`src/rtl/q_update_writer.sv`:
```
// rtl/q_update_writer.sv - Q-learning write-back engine: read Q(s,a), apply TD update, write back
//
// Purpose: on start_i, reads Q(s,a) from the Q-table, computes
//   Q += alpha * (r + gamma*maxQ - Q) using shift-based alpha and gamma,
//   clamps the result to [0, 2^Q_W-1], and writes it back.
//   FSM: IDLE -> READ -> CALC -> WRITE -> DONE -> IDLE.
//
// Optional feature macro: Q_UPDATE_STATS_EN (adds upd_cnt_o / sat_cnt_o counters).
//
// Ports:
//   clk, rst                        clock, asynchronous active-high reset
//   start_i, addr_i, reward_i,      update request and its operands
//   max_q_i, terminal_i             (latched in IDLE)
//   busy_o, done_o                  status to the agent controller
//   mem_rd_req_o, mem_addr_o,       Q-table read port (req held until valid)
//   mem_rd_valid_i, mem_rd_data_i
//   mem_wr_en_o, mem_wr_data_o,     Q-table write port (strobe held until ack)
//   mem_wr_ack_i
//   upd_cnt_o, sat_cnt_o            update / saturation counters (Q_UPDATE_STATS_EN only)

module q_update_writer #(
    parameter int Q_W         = 18,
    parameter int FRAC_W      = 10,
    parameter int R_W         = 8,
    parameter int ADDR_W      = 15,
    parameter int ALPHA_SHIFT = 3,
    parameter int GAMMA_NUM   = 7,
    parameter int GAMMA_SHIFT = 3
) (
    input  logic              clk,
    input  logic              rst,
    input  logic              start_i,
    input  logic [ADDR_W-1:0] addr_i,
    input  logic [R_W-1:0]    reward_i,
    input  logic [Q_W-1:0]    max_q_i,
    input  logic              terminal_i,
    output logic              busy_o,
    output logic              done_o,
    output logic              mem_rd_req_o,
    output logic [ADDR_W-1:0] mem_addr_o,
    input  logic              mem_rd_valid_i,
    input  logic [Q_W-1:0]    mem_rd_data_i,
    output logic              mem_wr_en_o,
    output logic [Q_W-1:0]    mem_wr_data_o,
    input  logic              mem_wr_ack_i
`ifdef Q_UPDATE_STATS_EN
    ,
    output logic [15:0]       upd_cnt_o,
    output logic [15:0]       sat_cnt_o
`endif
);

    // Wide enough for reward<<FRAC_W plus gamma term plus sign and headroom.
    localparam int W = Q_W + R_W + 4;
    localparam logic signed [W-1:0] C_GAMMA = W'(GAMMA_NUM);
    localparam logic signed [W-1:0] C_QMAX  = {{(W-Q_W){1'b0}}, {Q_W{1'b1}}};

    typedef enum logic [2:0] {
        S_IDLE  = 3'd0,
        S_READ  = 3'd1,
        S_CALC  = 3'd2,
        S_WRITE = 3'd3,
        S_DONE  = 3'd4
    } state_t;

    state_t r_state;
    state_t w_next;

    logic [ADDR_W-1:0] r_addr;
    logic [R_W-1:0]    r_reward;
    logic [Q_W-1:0]    r_max_q;
    logic              r_term;
    logic [Q_W-1:0]    r_q_old;
    logic [Q_W-1:0]    r_wr_data;

    logic signed [W-1:0] w_reward_sh;
    logic signed [W-1:0] w_gamma;
    logic signed [W-1:0] w_q_old;
    logic signed [W-1:0] w_target;
    logic signed [W-1:0] w_delta;
    logic signed [W-1:0] w_sum;
    logic [Q_W-1:0]      w_q_new;
    logic                w_sat;

    // ---------------- FSM ----------------
    always_ff @(posedge clk or posedge rst) begin
        if (rst) r_state <= S_IDLE;
        else     r_state <= w_next;
    end

    always_comb begin
        w_next = r_state;
        case (r_state)
            S_IDLE:  if (start_i)        w_next = S_READ;
            S_READ:  if (mem_rd_valid_i) w_next = S_CALC;
            S_CALC:                      w_next = S_WRITE;
            S_WRITE: if (mem_wr_ack_i)   w_next = S_DONE;
            S_DONE:                      w_next = S_IDLE;
            default:                     w_next = S_IDLE;
        endcase
    end

    assign busy_o        = (r_state != S_IDLE);
    assign done_o        = (r_state == S_DONE);
    assign mem_rd_req_o  = (r_state == S_READ);
    assign mem_wr_en_o   = (r_state == S_WRITE);
    assign mem_addr_o    = r_addr;
    assign mem_wr_data_o = r_wr_data;

    // ---------------- Update arithmetic ----------------
    assign w_reward_sh = $signed({{(W-R_W){reward_i[R_W-1] & 1'b0 | r_reward[R_W-1]}}, r_reward}) <<< FRAC_W;
    // Gamma term floors because the product is non-negative before the shift.
    assign w_gamma     = r_term ? '0
                       : (($signed({{(W-Q_W){1'b0}}, r_max_q}) * C_GAMMA) >>> GAMMA_SHIFT);
    assign w_q_old     = $signed({{(W-Q_W){1'b0}}, r_q_old});
    assign w_target    = w_reward_sh + w_gamma;
    // Arithmetic shift: negative deltas round toward -inf.
    assign w_delta     = (w_target - w_q_old) >>> ALPHA_SHIFT;
    assign w_sum       = w_q_old + w_delta;

    always_comb begin
        w_q_new = w_sum[Q_W-1:0];
        w_sat   = 1'b0;
        if (w_sum < 0) begin
            w_q_new = '0;
            w_sat   = 1'b1;
        end else if (w_sum > C_QMAX) begin
            w_q_new = {Q_W{1'b1}};
            w_sat   = 1'b1;
        end
    end

    // ---------------- Datapath registers ----------------
    always_ff @(posedge clk or posedge rst) begin
        if (rst) begin
            r_addr    <= '0;
            r_reward  <= '0;
            r_max_q   <= '0;
            r_term    <= 1'b0;
            r_q_old   <= '0;
            r_wr_data <= '0;
        end else begin
            if (r_state == S_IDLE && start_i) begin
                r_addr   <= addr_i;
                r_reward <= reward_i;
                r_max_q  <= max_q_i;
                r_term   <= terminal_i;
            end
            if (r_state == S_READ && mem_rd_valid_i) r_q_old <= mem_rd_data_i;
            if (r_state == S_CALC)                   r_wr_data <= w_q_new;
        end
    end

`ifdef Q_UPDATE_STATS_EN
    always_ff @(posedge clk or posedge rst) begin
        if (rst) begin
            upd_cnt_o <= '0;
            sat_cnt_o <= '0;
        end else begin
            if (r_state == S_DONE)          upd_cnt_o <= upd_cnt_o + 16'd1;
            if (r_state == S_CALC && w_sat) sat_cnt_o <= sat_cnt_o + 16'd1;
        end
    end
`endif

endmodule

```
`config.mk`:
```
export PLATFORM = ihp-sg13g2
export DESIGN_NAME = q_update_writer
export DESIGN_NICKNAME = d
export VERILOG_FILES = /design/src/rtl/q_update_writer.sv
export SDC_FILE = /design/constraint.sdc
export NUM_CORES = 1
export LEC_CHECK = 0
export ABC_AREA = 0
export BUFFER_PORTS_ARGS = -buffer_cell sg13g2_buf_2
export CORE_UTILIZATION = 40
export DETAILED_ROUTE_END_ITERATION = 16
export PLACE_DENSITY = 0.64
export RECOVER_POWER = 25
export SETUP_SLACK_MARGIN = 0.4
export SKIP_CTS_REPAIR_TIMING = 1
export SLEW_MARGIN = 15
export SYNTH_ARGS = -nofsm -noshare
export SYNTH_HDL_FRONTEND = slang
export SYNTH_SLANG_ARGS = --single-unit
```
`constraint.sdc`:
```
create_clock -name clk -period 4.9 [get_ports clk]
set_input_delay 0.98 -clock clk [delete_from_list [all_inputs] [get_ports clk]]
set_output_delay 0.98 -clock clk [all_outputs]
set_load 0.01 [all_outputs]
```
Word level (Yosys, flattened, before mapping)
Index checks and enable logic that the tools add are counted.
{"block": "word_totals", "wordCells": 32, "ff_bits": 81}
{"block": "classes", "order_cmp": 2, "muxes": 7, "eq_ne": 7, "addsub": 3, "n_reduce_logical": 5, "n_mul": 1}
{"operator": "18-bit two-way mux", "n": 3}
{"operator": "18-bit by 3-bit multiplier with 21-bit output, second input constant", "n": 1}
{"operator": "20-bit by 19-bit subtractor with 21-bit output", "n": 1}
{"operator": "18-bit by 19-bit adder with 20-bit output", "n": 1}
{"operator": "19-bit by 18-bit adder with 20-bit output", "n": 1}
{"operator": "20-bit by 19-bit greater-than comparator with 1-bit output, second input constant", "n": 1}
{"operator": "20-bit by 1-bit < comparator with 1-bit output, second input constant", "n": 1}
{"operator": "3-bit one-hot mux with 4 select lines", "n": 1}
{"operator": "3-bit two-way mux", "n": 3}
{"operator": "3-bit by 2-bit == test with 1-bit output, second input constant", "n": 2}
{"operator": "2-bit by 1-bit != test with 1-bit output, second input constant", "n": 2}
{"operator": "3-bit by 1-bit == test with 1-bit output, second input constant", "n": 1}
{"operator": "3-bit == test, second input constant", "n": 1}
{"operator": "3-bit logical NOT", "n": 1}
{"operator": "3-bit AND reduction", "n": 1}
{"operator": "3-bit nonzero test", "n": 1}
{"operator": "1-bit logical AND", "n": 2}
{"operator": "2-bit != test, second input constant", "n": 1}

Longest topological paths before layout
Gate-level depths: netlist (run 1).
{"block": "logic_depth", "depth_word": 8, "ltp_mapped": 30, "mapped_depth_nobuf": 22}

Least setup slack after synthesis (run 1)
OpenSTA, ideal clock, no wires.
{"block": "synth_path", "path_type": "register to register", "from": "reg r_max_q[1]", "to": "reg r_wr_data[16], in the netlist mem_wr_data_o[16]", "setup_time_ns": 0.124, "period_less_slack_ns": 3.631, "n_path_buf": 7, "stages_incl_launch_ff": 30, "t_required_ns": 4.776, "arrival_time_ns": 3.507, "slack_ns": 1.269, "path_cell_list": "dfrbpq_1 > buf_4 > buf_2 > nor2b_1 > o21ai_1 > a21o_1 > a21oi_1 > a21oi_1 > o21ai_1 > a21o_1 > buf_2 > mux2_1 > mux2_1 > nand3b_1 > buf_1 > a21oi_1 > a221oi_1 > a21o_1 > and2_1 > a221oi_1 > a21o_1 > buf_1 > or2_1 > nor3_1 > and2_1 > buf_1 > o21ai_1 > buf_2 > o21ai_1 > nor3_1"}
{"block": "synth_via", "elab_chain_cells": 8, "word_cells_on_any_way": 9, "cone_classes": "add/sub (3); mul (1); order compare (2); mux (3)"}
{"item": "from (decl)", "line_no": "71", "rtl": "logic [Q_W-1:0] r_max_q;"}
{"item": "from (signal assigned)", "line_no": "146", "rtl": "r_max_q <= max_q_i;"}
{"item": "18-bit by 3-bit multiplier with 21-bit output (*)", "line_no": "114", "rtl": ": (($signed({{(W-Q_W){1'b0}}, r_max_q}) * C_GAMMA) >>> GAMMA_SHIFT);"}
{"item": "18-bit two-way mux (*)", "line_no": "113", "rtl": "assign w_gamma = r_term ? '0"}
{"item": "18-bit by 19-bit adder with 20-bit output (*)", "line_no": "116", "rtl": "assign w_target = w_reward_sh + w_gamma;"}
{"item": "20-bit by 19-bit subtractor with 21-bit output (*)", "line_no": "118", "rtl": "assign w_delta = (w_target - w_q_old) >>> ALPHA_SHIFT;"}
{"item": "19-bit by 18-bit adder with 20-bit output (*)", "line_no": "119", "rtl": "assign w_sum = w_q_old + w_delta;"}
{"item": "20-bit by 19-bit greater-than comparator with 1-bit output", "line_no": "127", "rtl": "end else if (w_sum > C_QMAX) begin"}
{"item": "18-bit two-way mux", "line_no": "127"}
{"item": "18-bit two-way mux (*)", "line_no": "124", "rtl": "if (w_sum < 0) begin"}
{"item": "to (signal assigned)", "line_no": "150", "rtl": "if (r_state == S_CALC) r_wr_data <= w_q_new;"}
{"item": "to (decl)", "line_no": "74", "rtl": "logic [Q_W-1:0] r_wr_data;"}
Mark *: on every way between the ends. The rest lies on a longest branch, timed or not.
A chain may end at the register's enable or synchronous reset.

Worst setup path after layout (run 1)
{"block": "layout_path", "from": "reg r_max_q[7]", "to": "reg r_wr_data[14], in the netlist mem_wr_data_o[14]"}
Same word-level chain as after synthesis.

==> metrics.yaml, run 1 <==
status: "finished with violations"
violations: "max-fanout violations"
worstSetupStartpointType: "flip-flop"
die_w_um: 222
n_fill_cell: 2190
min_to: "mem_wr_data_o[1]$_DFFE_PP0P_"
drc: 0
whs_path_depth: 2
holdCritStartpoint: "mem_wr_data_o[1]$_DFFE_PP0P_"
die_h_um: 222
seq_area_frac_synth_pct: 28.3
post_drt_wl_per_cell_um: 24.5
skew_ps: 9.03
grt_max_degree: 17
critPathCaptureType: "flip-flop"
root_buffer: "buf_8"
dpl.hpwl_um: 23900
synth_mux_area_share_pct: 7.50
antenna_found_initial: 0
drv_cap: 0
clock_latency_ps: 310
timing.slew.headroom_pct: 88.4
rrSetupSlack_ps: 670
h-tree-depth: 4
clkTransAtPathRegs_ps: 30
finalHoldViolations: 0
slew_violations: 0
cts_tree: "built"
grt_overflow_total: 0
drtIter0Drc: 445
reg2regPathDepth: 26
portBuffers: 101
finalCriticalPeriod_ps: 4230
wirelength_um: 30100
gp_congestion: 0.501
rsz0062_at_grt: "false"
max_freq_ghz: 0.236
cts_sinks: 81
syn-cell-area_sq_um: 14000
num_antenna_cells: 0
tap_cells: 0
fin_crit_sh_pct: 86.4
synthXorXnorAreaFrac_pct: 8.38
r2r_end: "mem_wr_data_o[14]$_DFFE_PP0P_"
ys_ff_latch: 81
r2r_start: "r_max_q[7]$_DFFE_PP0P_"
hold_class: "reg -> reg"
synth_most_common_cell: "o21ai_1"
viasPerCell: 6.43
grt_pass1_vias: 7790
cp.required_ps: 5090
vias: 7906
yosysTopAreaCellShare_pct: 28.3
die_area_sq_um: 49400
synth_cell_types: 34
setup-violations-final: 0
numCtsBuffers: 17
area_growth_pct: 13.4
worstMarginPinSlew_ps: 291
synth_ff_type: "dfrbpq_1"
final.setup.tns_ps: 0
clock_path_buffers: 2
yosysWarnings: 1
synthCells: 1078
io_pins: 102
grtUsageTotal_pct: 8.06
grt_first_pass_wirelength_um: 47500
initial_core_util_pct: 40.6
drv_fanout: 1
path_max_fanout: 8
critPathKind: "reg -> reg"
synth_compound_area_share_pct: 22.3
arrival_ps: 4420
synth_simple_gate_area_share_pct: 26.2
synthTopCellsByArea: "dfrbpq_1 (28%), o21ai_1 (7.6%), mux2_1 (7.5%), xnor2_1 (7.0%), nand2_1 (5.3%)"
nNetsFinal: 1282
layout-drive-gt1-share_pct: 11.8
firstDrtPassIters: 4
yosys-top-cells-count: "o21ai_1 (117), nand2_1 (103), nor2_1 (93)"
synth_area_per_cell_sq_um: 13.0
synth_comb_area_leader: "simple AND/OR/NAND/NOR gates"
yosys.area.top_type: "dfrbpq_1"
row_count: 49
drt.antenna.violating_nets: 0
syn_nets: 1143
core_area_sq_um: 34600
## logic make-up (layout without fill, tap and decap cells)
family / count (synthesis) / count (layout)
AO/OA/AOI/OAI: 296 / 296
buffers and inverters: 142 / 294
multiplexers: 58 / 58
XOR/XNOR: 81 / 81
flip-flops: 81 / 81
AND/OR/NAND/NOR: 420 / 420
## worst max-delay path by stage
stage                                      start                       endpoint  slack [ps]  depth (start not counted)
final                     r_max_q[7]$_DFFE_PP0P_  mem_wr_data_o[14]$_DFFE_PP0P_         670                         26
after global routing      r_max_q[4]$_DFFE_PP0P_  mem_wr_data_o[16]$_DFFE_PP0P_         290                         28
after CTS                 r_max_q[4]$_DFFE_PP0P_  mem_wr_data_o[14]$_DFFE_PP0P_         420                         25
after detailed placement  r_max_q[4]$_DFFE_PP0P_  mem_wr_data_o[14]$_DFFE_PP0P_         450                         25
after global placement    r_max_q[4]$_DFFE_PP0P_   mem_wr_data_o[6]$_DFFE_PP0P_         610                         25
after floorplan           r_max_q[1]$_DFFE_PP0P_  mem_wr_data_o[16]$_DFFE_PP0P_        1270                         29
## critical path: stages, from the launching register on
cell and delay [ps]:
dfrbpq_1 260, buf_2 150, buf_1 160, nor2b_1 150, and3_1 160, nand4_1 200, nand4_1 100, mux2_1 110
nand4_1 180, and2_1 130, or3_1 200, a22oi_1 170, nand3b_1 120, buf_4 110, a22oi_1 90, a221oi_1 260
a22oi_1 190, buf_2 130, and2_1 70, a22oi_1 90, nand4_1 150, xor2_1 180, o21ai_1 120, a21oi_2 200
nand2b_2 160, a221oi_1 180, a21o_1 100
## metal layers
layer	part of all wire [%]	wire, um	track usage (%)
Metal2	51	15500	19.6
Metal3	45	13700	13.2
Metal4	3.4	1020	0.0356
Metal5	0.060	18	0
## final cells by class
cell class / instances / area, sq um / area share, %
Clock inverter: 15 / 81.6 / 0.513
Sequential cell: 81 / 3970 / 24.9
Inverter: 46 / 250 / 1.57
Multi-Input combinational cell: 855 / 9080 / 57.1
Clock buffer: 17 / 749 / 4.71
Timing Repair Buffer: 216 / 1780 / 11.2
## sequential cells by signal, indices dropped and copies added, names as in the netlist
register       cells
r_reward           8
r_max_q           18
r_state            3
mem_addr_o        15
r_q_old           18
r_term             1
mem_wr_data_o     18
## through the flow
stage                     hold slack (ps)  util [%]  instance area, sq um  worst slack [ps]  std cells
final                                 280      46.0                 15900               666       1230
after global routing                  288      46.0                 15900               288       1230
after CTS                             284      45.1                 15600               416       1200
after detailed placement              275      42.7                 14800               447       1168
after global placement                278      42.7                 14800               607       1168
after floorplan                       287         -                 14000              1270       1078
## cell usage in the layout (no fill, tap or decap), types with 6 or more instances in the layout
cell	instances
a22oi_1	23
or2_1	13
nand4_1	11
xor2_1	13
and4_1	6
buf_1	101
nand2b_1	26
and2_1	36
nand3_1	30
xnor2_1	68
buf_2	114
a21o_1	41
dfrbpq_1	81
a221oi_1	45
and3_1	12
o21ai_1	117
nor2b_1	29
nor4_1	7
nand2_1	103
inv_1	61
a21oi_1	66
buf_16	16
nor3_1	24
nor2_1	93
or3_1	7
mux2_1	58
nand3b_1	11
Power of run 1 is left out: the tool's default activity adds up to more than one toggle a clock period on the data nets, which glitch-free logic cannot reach.
==> inputs of run 2 (changes only) <==
--- a/config.mk
+++ b/config.mk
@@ -7,7 +7,9 @@
 export LEC_CHECK = 0
 export ABC_AREA = 0
 export BUFFER_PORTS_ARGS = -buffer_cell sg13g2_buf_2
+export CORE_ASPECT_RATIO = 1.1
 export CORE_UTILIZATION = 40
+export CTS_CLUSTER_DIAMETER = 30
 export DETAILED_ROUTE_END_ITERATION = 16
 export PLACE_DENSITY = 0.64
 export RECOVER_POWER = 25
==> run 2 against run 1 <==
Effect of this change:
- the flow still finishes with violations (max-fanout violations)
- cell count down 0.33%
- critical path depth increased by 2
- clock skew grew 4.9 ps
- die area hardly changed
- fmax shrank 0.66%
- global-route usage is essentially flat
- non-clock buffer count is 4 lower
- hold slack is essentially flat
- core utilization increased by 0.25 points
- register-to-register slack got worse by 30 ps
- wire length shrank 0.62%
- sequential cell count stayed put
- highest routed layer is now Metal4
==> metrics.yaml, run 2 (same netlist as run 1, synthesis figures left out) <==
drtIter0Drc: 464
die_w_um: 214
finalHoldViolations: 0
num_antenna_cells: 0
h-tree-depth: 4
utilization_pct: 46.2
antenna_found_initial: 0
rsz0062_at_grt: "false"
row_count: 51
grt_first_pass_wirelength_um: 47800
max_freq_ghz: 0.235
cts_tree: "built"
clkTransAtPathRegs_ps: 30
dpl.hpwl_um: 23700
io_pins: 102
nNetsFinal: 1278
grtUsageTotal_pct: 8.05
vias: 7808
worstSetupStartpointType: "flip-flop"
critPathCaptureType: "flip-flop"
viasPerCell: 6.37
die_h_um: 231
gp_congestion: 0.502
drt.antenna.violating_nets: 0
cp.required_ps: 5080
finalCriticalPeriod_ps: 4260
cts_sinks: 81
critPathSlowestCell: "a221oi_1"
grt_overflow_total: 0
drv_cap: 0
status: "finished with violations"
die_area_sq_um: 49400
layout-drive-gt1-share_pct: 11.6
post_drt_wl_per_cell_um: 24.4
slew_violations: 0
grt_max_degree: 17
fin_crit_sh_pct: 87.0
area_growth_pct: 13.2
final.setup.tns_ps: 0
numCtsBuffers: 17
portBuffers: 101
clock_latency_ps: 310
final_common_cell: "o21ai_1"
firstDrtPassIters: 5
worstMarginPinSlew_ps: 523
hold_class: "reg -> reg"
drv_fanout: 1
clock_path_buffers: 2
critPathKind: "reg -> reg"
wirelength_um: 30000
stdcell_area_sq_um: 15900
core_area_sq_um: 34300
grt_pass1_vias: 7780
initial_core_util_pct: 40.9
placed_area_sq_um: 14800
setup-violations-final: 0
timing.slew.headroom_pct: 79.1
cp_slowest_stage_delay_ps: 290
arrival_ps: 4440
skew_ps: 13.9
path_max_fanout: 8
final_cell_mix: "o21ai_1 (117), buf_2 (110), nand2_1 (103)"
violations: "max-fanout violations"
root_buffer: "buf_8"
drc: 0
tap_cells: 0
[run 2: cell count changes in the layout (fill, tap and decap cells not counted)]
| cell | delta |
|---|---|
| nor3_2 | -1 |
| nor3_1 | +1 |
| a21oi_2 | +1 |
| a21oi_1 | -1 |
| buf_1 | -1 |
| buf_2 | -4 |
| buf_4 | +1 |
[run 2: per-stage QoR]
stage / setup WS, ps / hold WS, ps / std cells
floorplan: 1270 / 287 / 1078
detailed placement: 478 / 278 / 1171
global placement: 604 / 278 / 1171
finish: 638 / 281 / 1226
global route: 288 / 301 / 1226
CTS: 462 / 287 / 1203
[run 2: worst paths after layout]
check	start	endpoint	slack (ps)	cells past startpoint
max	r_max_q[1]$_DFFE_PP0P_	mem_wr_data_o[16]$_DFFE_PP0P_	640	28
min	mem_wr_data_o[4]$_DFFE_PP0P_	mem_wr_data_o[4]$_DFFE_PP0P_	280	2
max reg2reg	r_max_q[1]$_DFFE_PP0P_	mem_wr_data_o[16]$_DFFE_PP0P_	640	28
min reg2reg	mem_wr_data_o[4]$_DFFE_PP0P_	mem_wr_data_o[4]$_DFFE_PP0P_	280	2
max in group asynchronous	rst	r_q_old[1]$_DFFE_PP0P_	3060	5
min in group asynchronous	rst	r_state[2]$_DFFE_PP0P_	1040	2
[run 2: cell type report]
cell class	count	area [sq um]
clock buffer	17	749
clock inverter	15	81.6
fill	2147	18500
inverter	46	250
multi-input combinational	855	9070
sequential	81	3970
timing repair buffer	212	1750
[run 2: metal layers]
metal   track usage (%)  routed length [um]  vias up
Metal2             19.7               15500     3538
Metal1                -                   -     4102
Metal5                0                   0        -
Metal3             12.9               13400      168
Metal4            0.210                1080        0
[run 2: critical path, delay by kind of cell (launching register included)]
kind	cells	cell delay, ps
compound gates	13	1850
simple gates	8	1080
buf+inv	6	800
flops	1	250
xor+xnor	1	150
Power of run 2 is left out for the same reason.
==> inputs of run 3 (changes only) <==
--- a/config.mk
+++ b/config.mk
@@ -11,7 +11,7 @@
 export CORE_UTILIZATION = 40
 export CTS_CLUSTER_DIAMETER = 30
 export DETAILED_ROUTE_END_ITERATION = 16
-export PLACE_DENSITY = 0.64
+export PLACE_DENSITY = 0.67
 export RECOVER_POWER = 25
 export SETUP_SLACK_MARGIN = 0.4
 export SKIP_CTS_REPAIR_TIMING = 1
==> run 3 against run 2 <==
Effect of this change:
- die area is the same
- clock skew shrank 10 ps
- critical path depth shrank 1
- wire length shrank 2.6%
- the run still ends with max-fanout violations unresolved
- setup slack gained 60 ps
- cell area shrank 1.1%
- cell count shrank 1.3%
- largest cell class unchanged
- non-clock buffer count shrank 16
- core utilization shrank 0.50 points
==> metrics.yaml, run 3 (same netlist as run 1, synthesis figures left out) <==
status: "finished with violations"
violations: "max-fanout violations"
post_drt_wl_per_cell_um: 24.1
grt_pass1_vias: 7736
row_count: 51
drv_cap: 0
die_area_sq_um: 49400
drtIter0Drc: 430
wirelength_um: 29200
cp.required_ps: 5080
slew_violations: 0
numCtsBuffers: 17
clock_latency_ps: 300
drt.antenna.violating_nets: 0
cp_slowest_stage_delay_ps: 240
vias: 7811
finalNonFillerCells: 1210
cts_sinks: 81
critPathSlowestCell: "a221oi_1"
worstSetupStartpointType: "flip-flop"
final_common_cell: "o21ai_1"
die_h_um: 231
antenna_found_initial: 0
nNetsFinal: 1262
hold_class: "reg -> reg"
arrival_ps: 4380
rsz0062_at_grt: "false"
initial_core_util_pct: 40.9
timing.slew.headroom_pct: 83.3
dpl.cell_count: 1169
grt_overflow_total: 0
die_w_um: 214
reg2regPathDepth: 27
cp_num_buf_inv: 5
setup-violations-final: 0
worstMarginPinSlew_ps: 418
metal2Wirelength_um: 14800
firstDrtPassIters: 4
cts_tree: "built"
cp.depth: 27
dpl.hpwl_um: 23600
routed-wl-metal3_um: 13400
clock_path_buffers: 2
grt_max_degree: 17
finalHoldViolations: 0
cp_top_family: "compound AO/OA/AOI/OAI gates"
final_cell_mix: "o21ai_1 (117), nand2_1 (103), buf_1 (100)"
clkTransAtPathRegs_ps: 30
n_fill_cell: 2152
fin_crit_sh_pct: 85.7
crit_top_cell: "buf_1"
layout-drive-gt1-share_pct: 10.2
root_buffer: "buf_8"
max_freq_ghz: 0.238
drv_fanout: 1
io_pins: 102
tap_cells: 0
gp_congestion: 0.494
drc: 0
core_area_sq_um: 34300
final.setup.tns_ps: 0
portBuffers: 101
dr_wl_metal4_um: 934
num_antenna_cells: 0
critPathCaptureType: "flip-flop"
skew_ps: 3.65
finalCriticalPeriod_ps: 4200
path_max_fanout: 8
viasPerCell: 6.46
whs_path_depth: 2
area_growth_pct: 12.0
grtUsageTotal_pct: 7.79
grt_first_pass_wirelength_um: 46600
critPathKind: "reg -> reg"
h-tree-depth: 4
## run 3: final cells by class
class	instances	area, sq um	area share (%)
flip-flops and latches	81	3970	25.3
clock inverters	15	81.6	0.520
multi-input cells	855	9060	57.7
inverters	46	250	1.59
repair buffers	196	1600	10.2
clock buffers	17	749	4.77
## run 3: metal layers
layer / track usage (%) / vias to the layer above / share of wire [%]
Metal1: - / 4074 / -
Metal2: 18.5 / 3525 / 51
Metal3: 13.1 / 210 / 46
Metal4: 0.0175 / 2 / 3.2
Metal5: 0 / - / 0.010
## run 3: worst min-delay path, delay by kind of cell (launching register included)
family / cells / cell delay, ps
AO/OA/AOI/OAI: 1 / 40
flip-flops: 1 / 170
AND/OR/NAND/NOR: 1 / 30
## run 3: path summary, 6_finish.rpt
check	from	endpoint	slack, ps
worst max-delay path	r_max_q[2]$_DFFE_PP0P_	mem_wr_data_o[6]$_DFFE_PP0P_	700
worst min-delay path	mem_wr_data_o[15]$_DFFE_PP0P_	mem_wr_data_o[15]$_DFFE_PP0P_	280
worst max register to register	r_max_q[2]$_DFFE_PP0P_	mem_wr_data_o[6]$_DFFE_PP0P_	700
worst min register to register	mem_wr_data_o[15]$_DFFE_PP0P_	mem_wr_data_o[15]$_DFFE_PP0P_	280
max in group asynchronous	rst	r_max_q[0]$_DFFE_PP0P_	2960
min in group asynchronous	rst	mem_addr_o[1]$_DFFE_PP0P_	1040
## run 3: metrics by stage
stage                     setup WS (ps)  instance area [sq um]  hold slack, ps  utilization [%]
final                               699                  15700             280             45.7
after global routing                351                  15700             305             45.7
after CTS                           597                  15600             285             45.5
after detailed placement            623                  14800             276             43.1
after global placement              713                  14800             272             43.1
after floorplan                    1270                  14000             287                -
Power of run 3 is left out for the same reason.
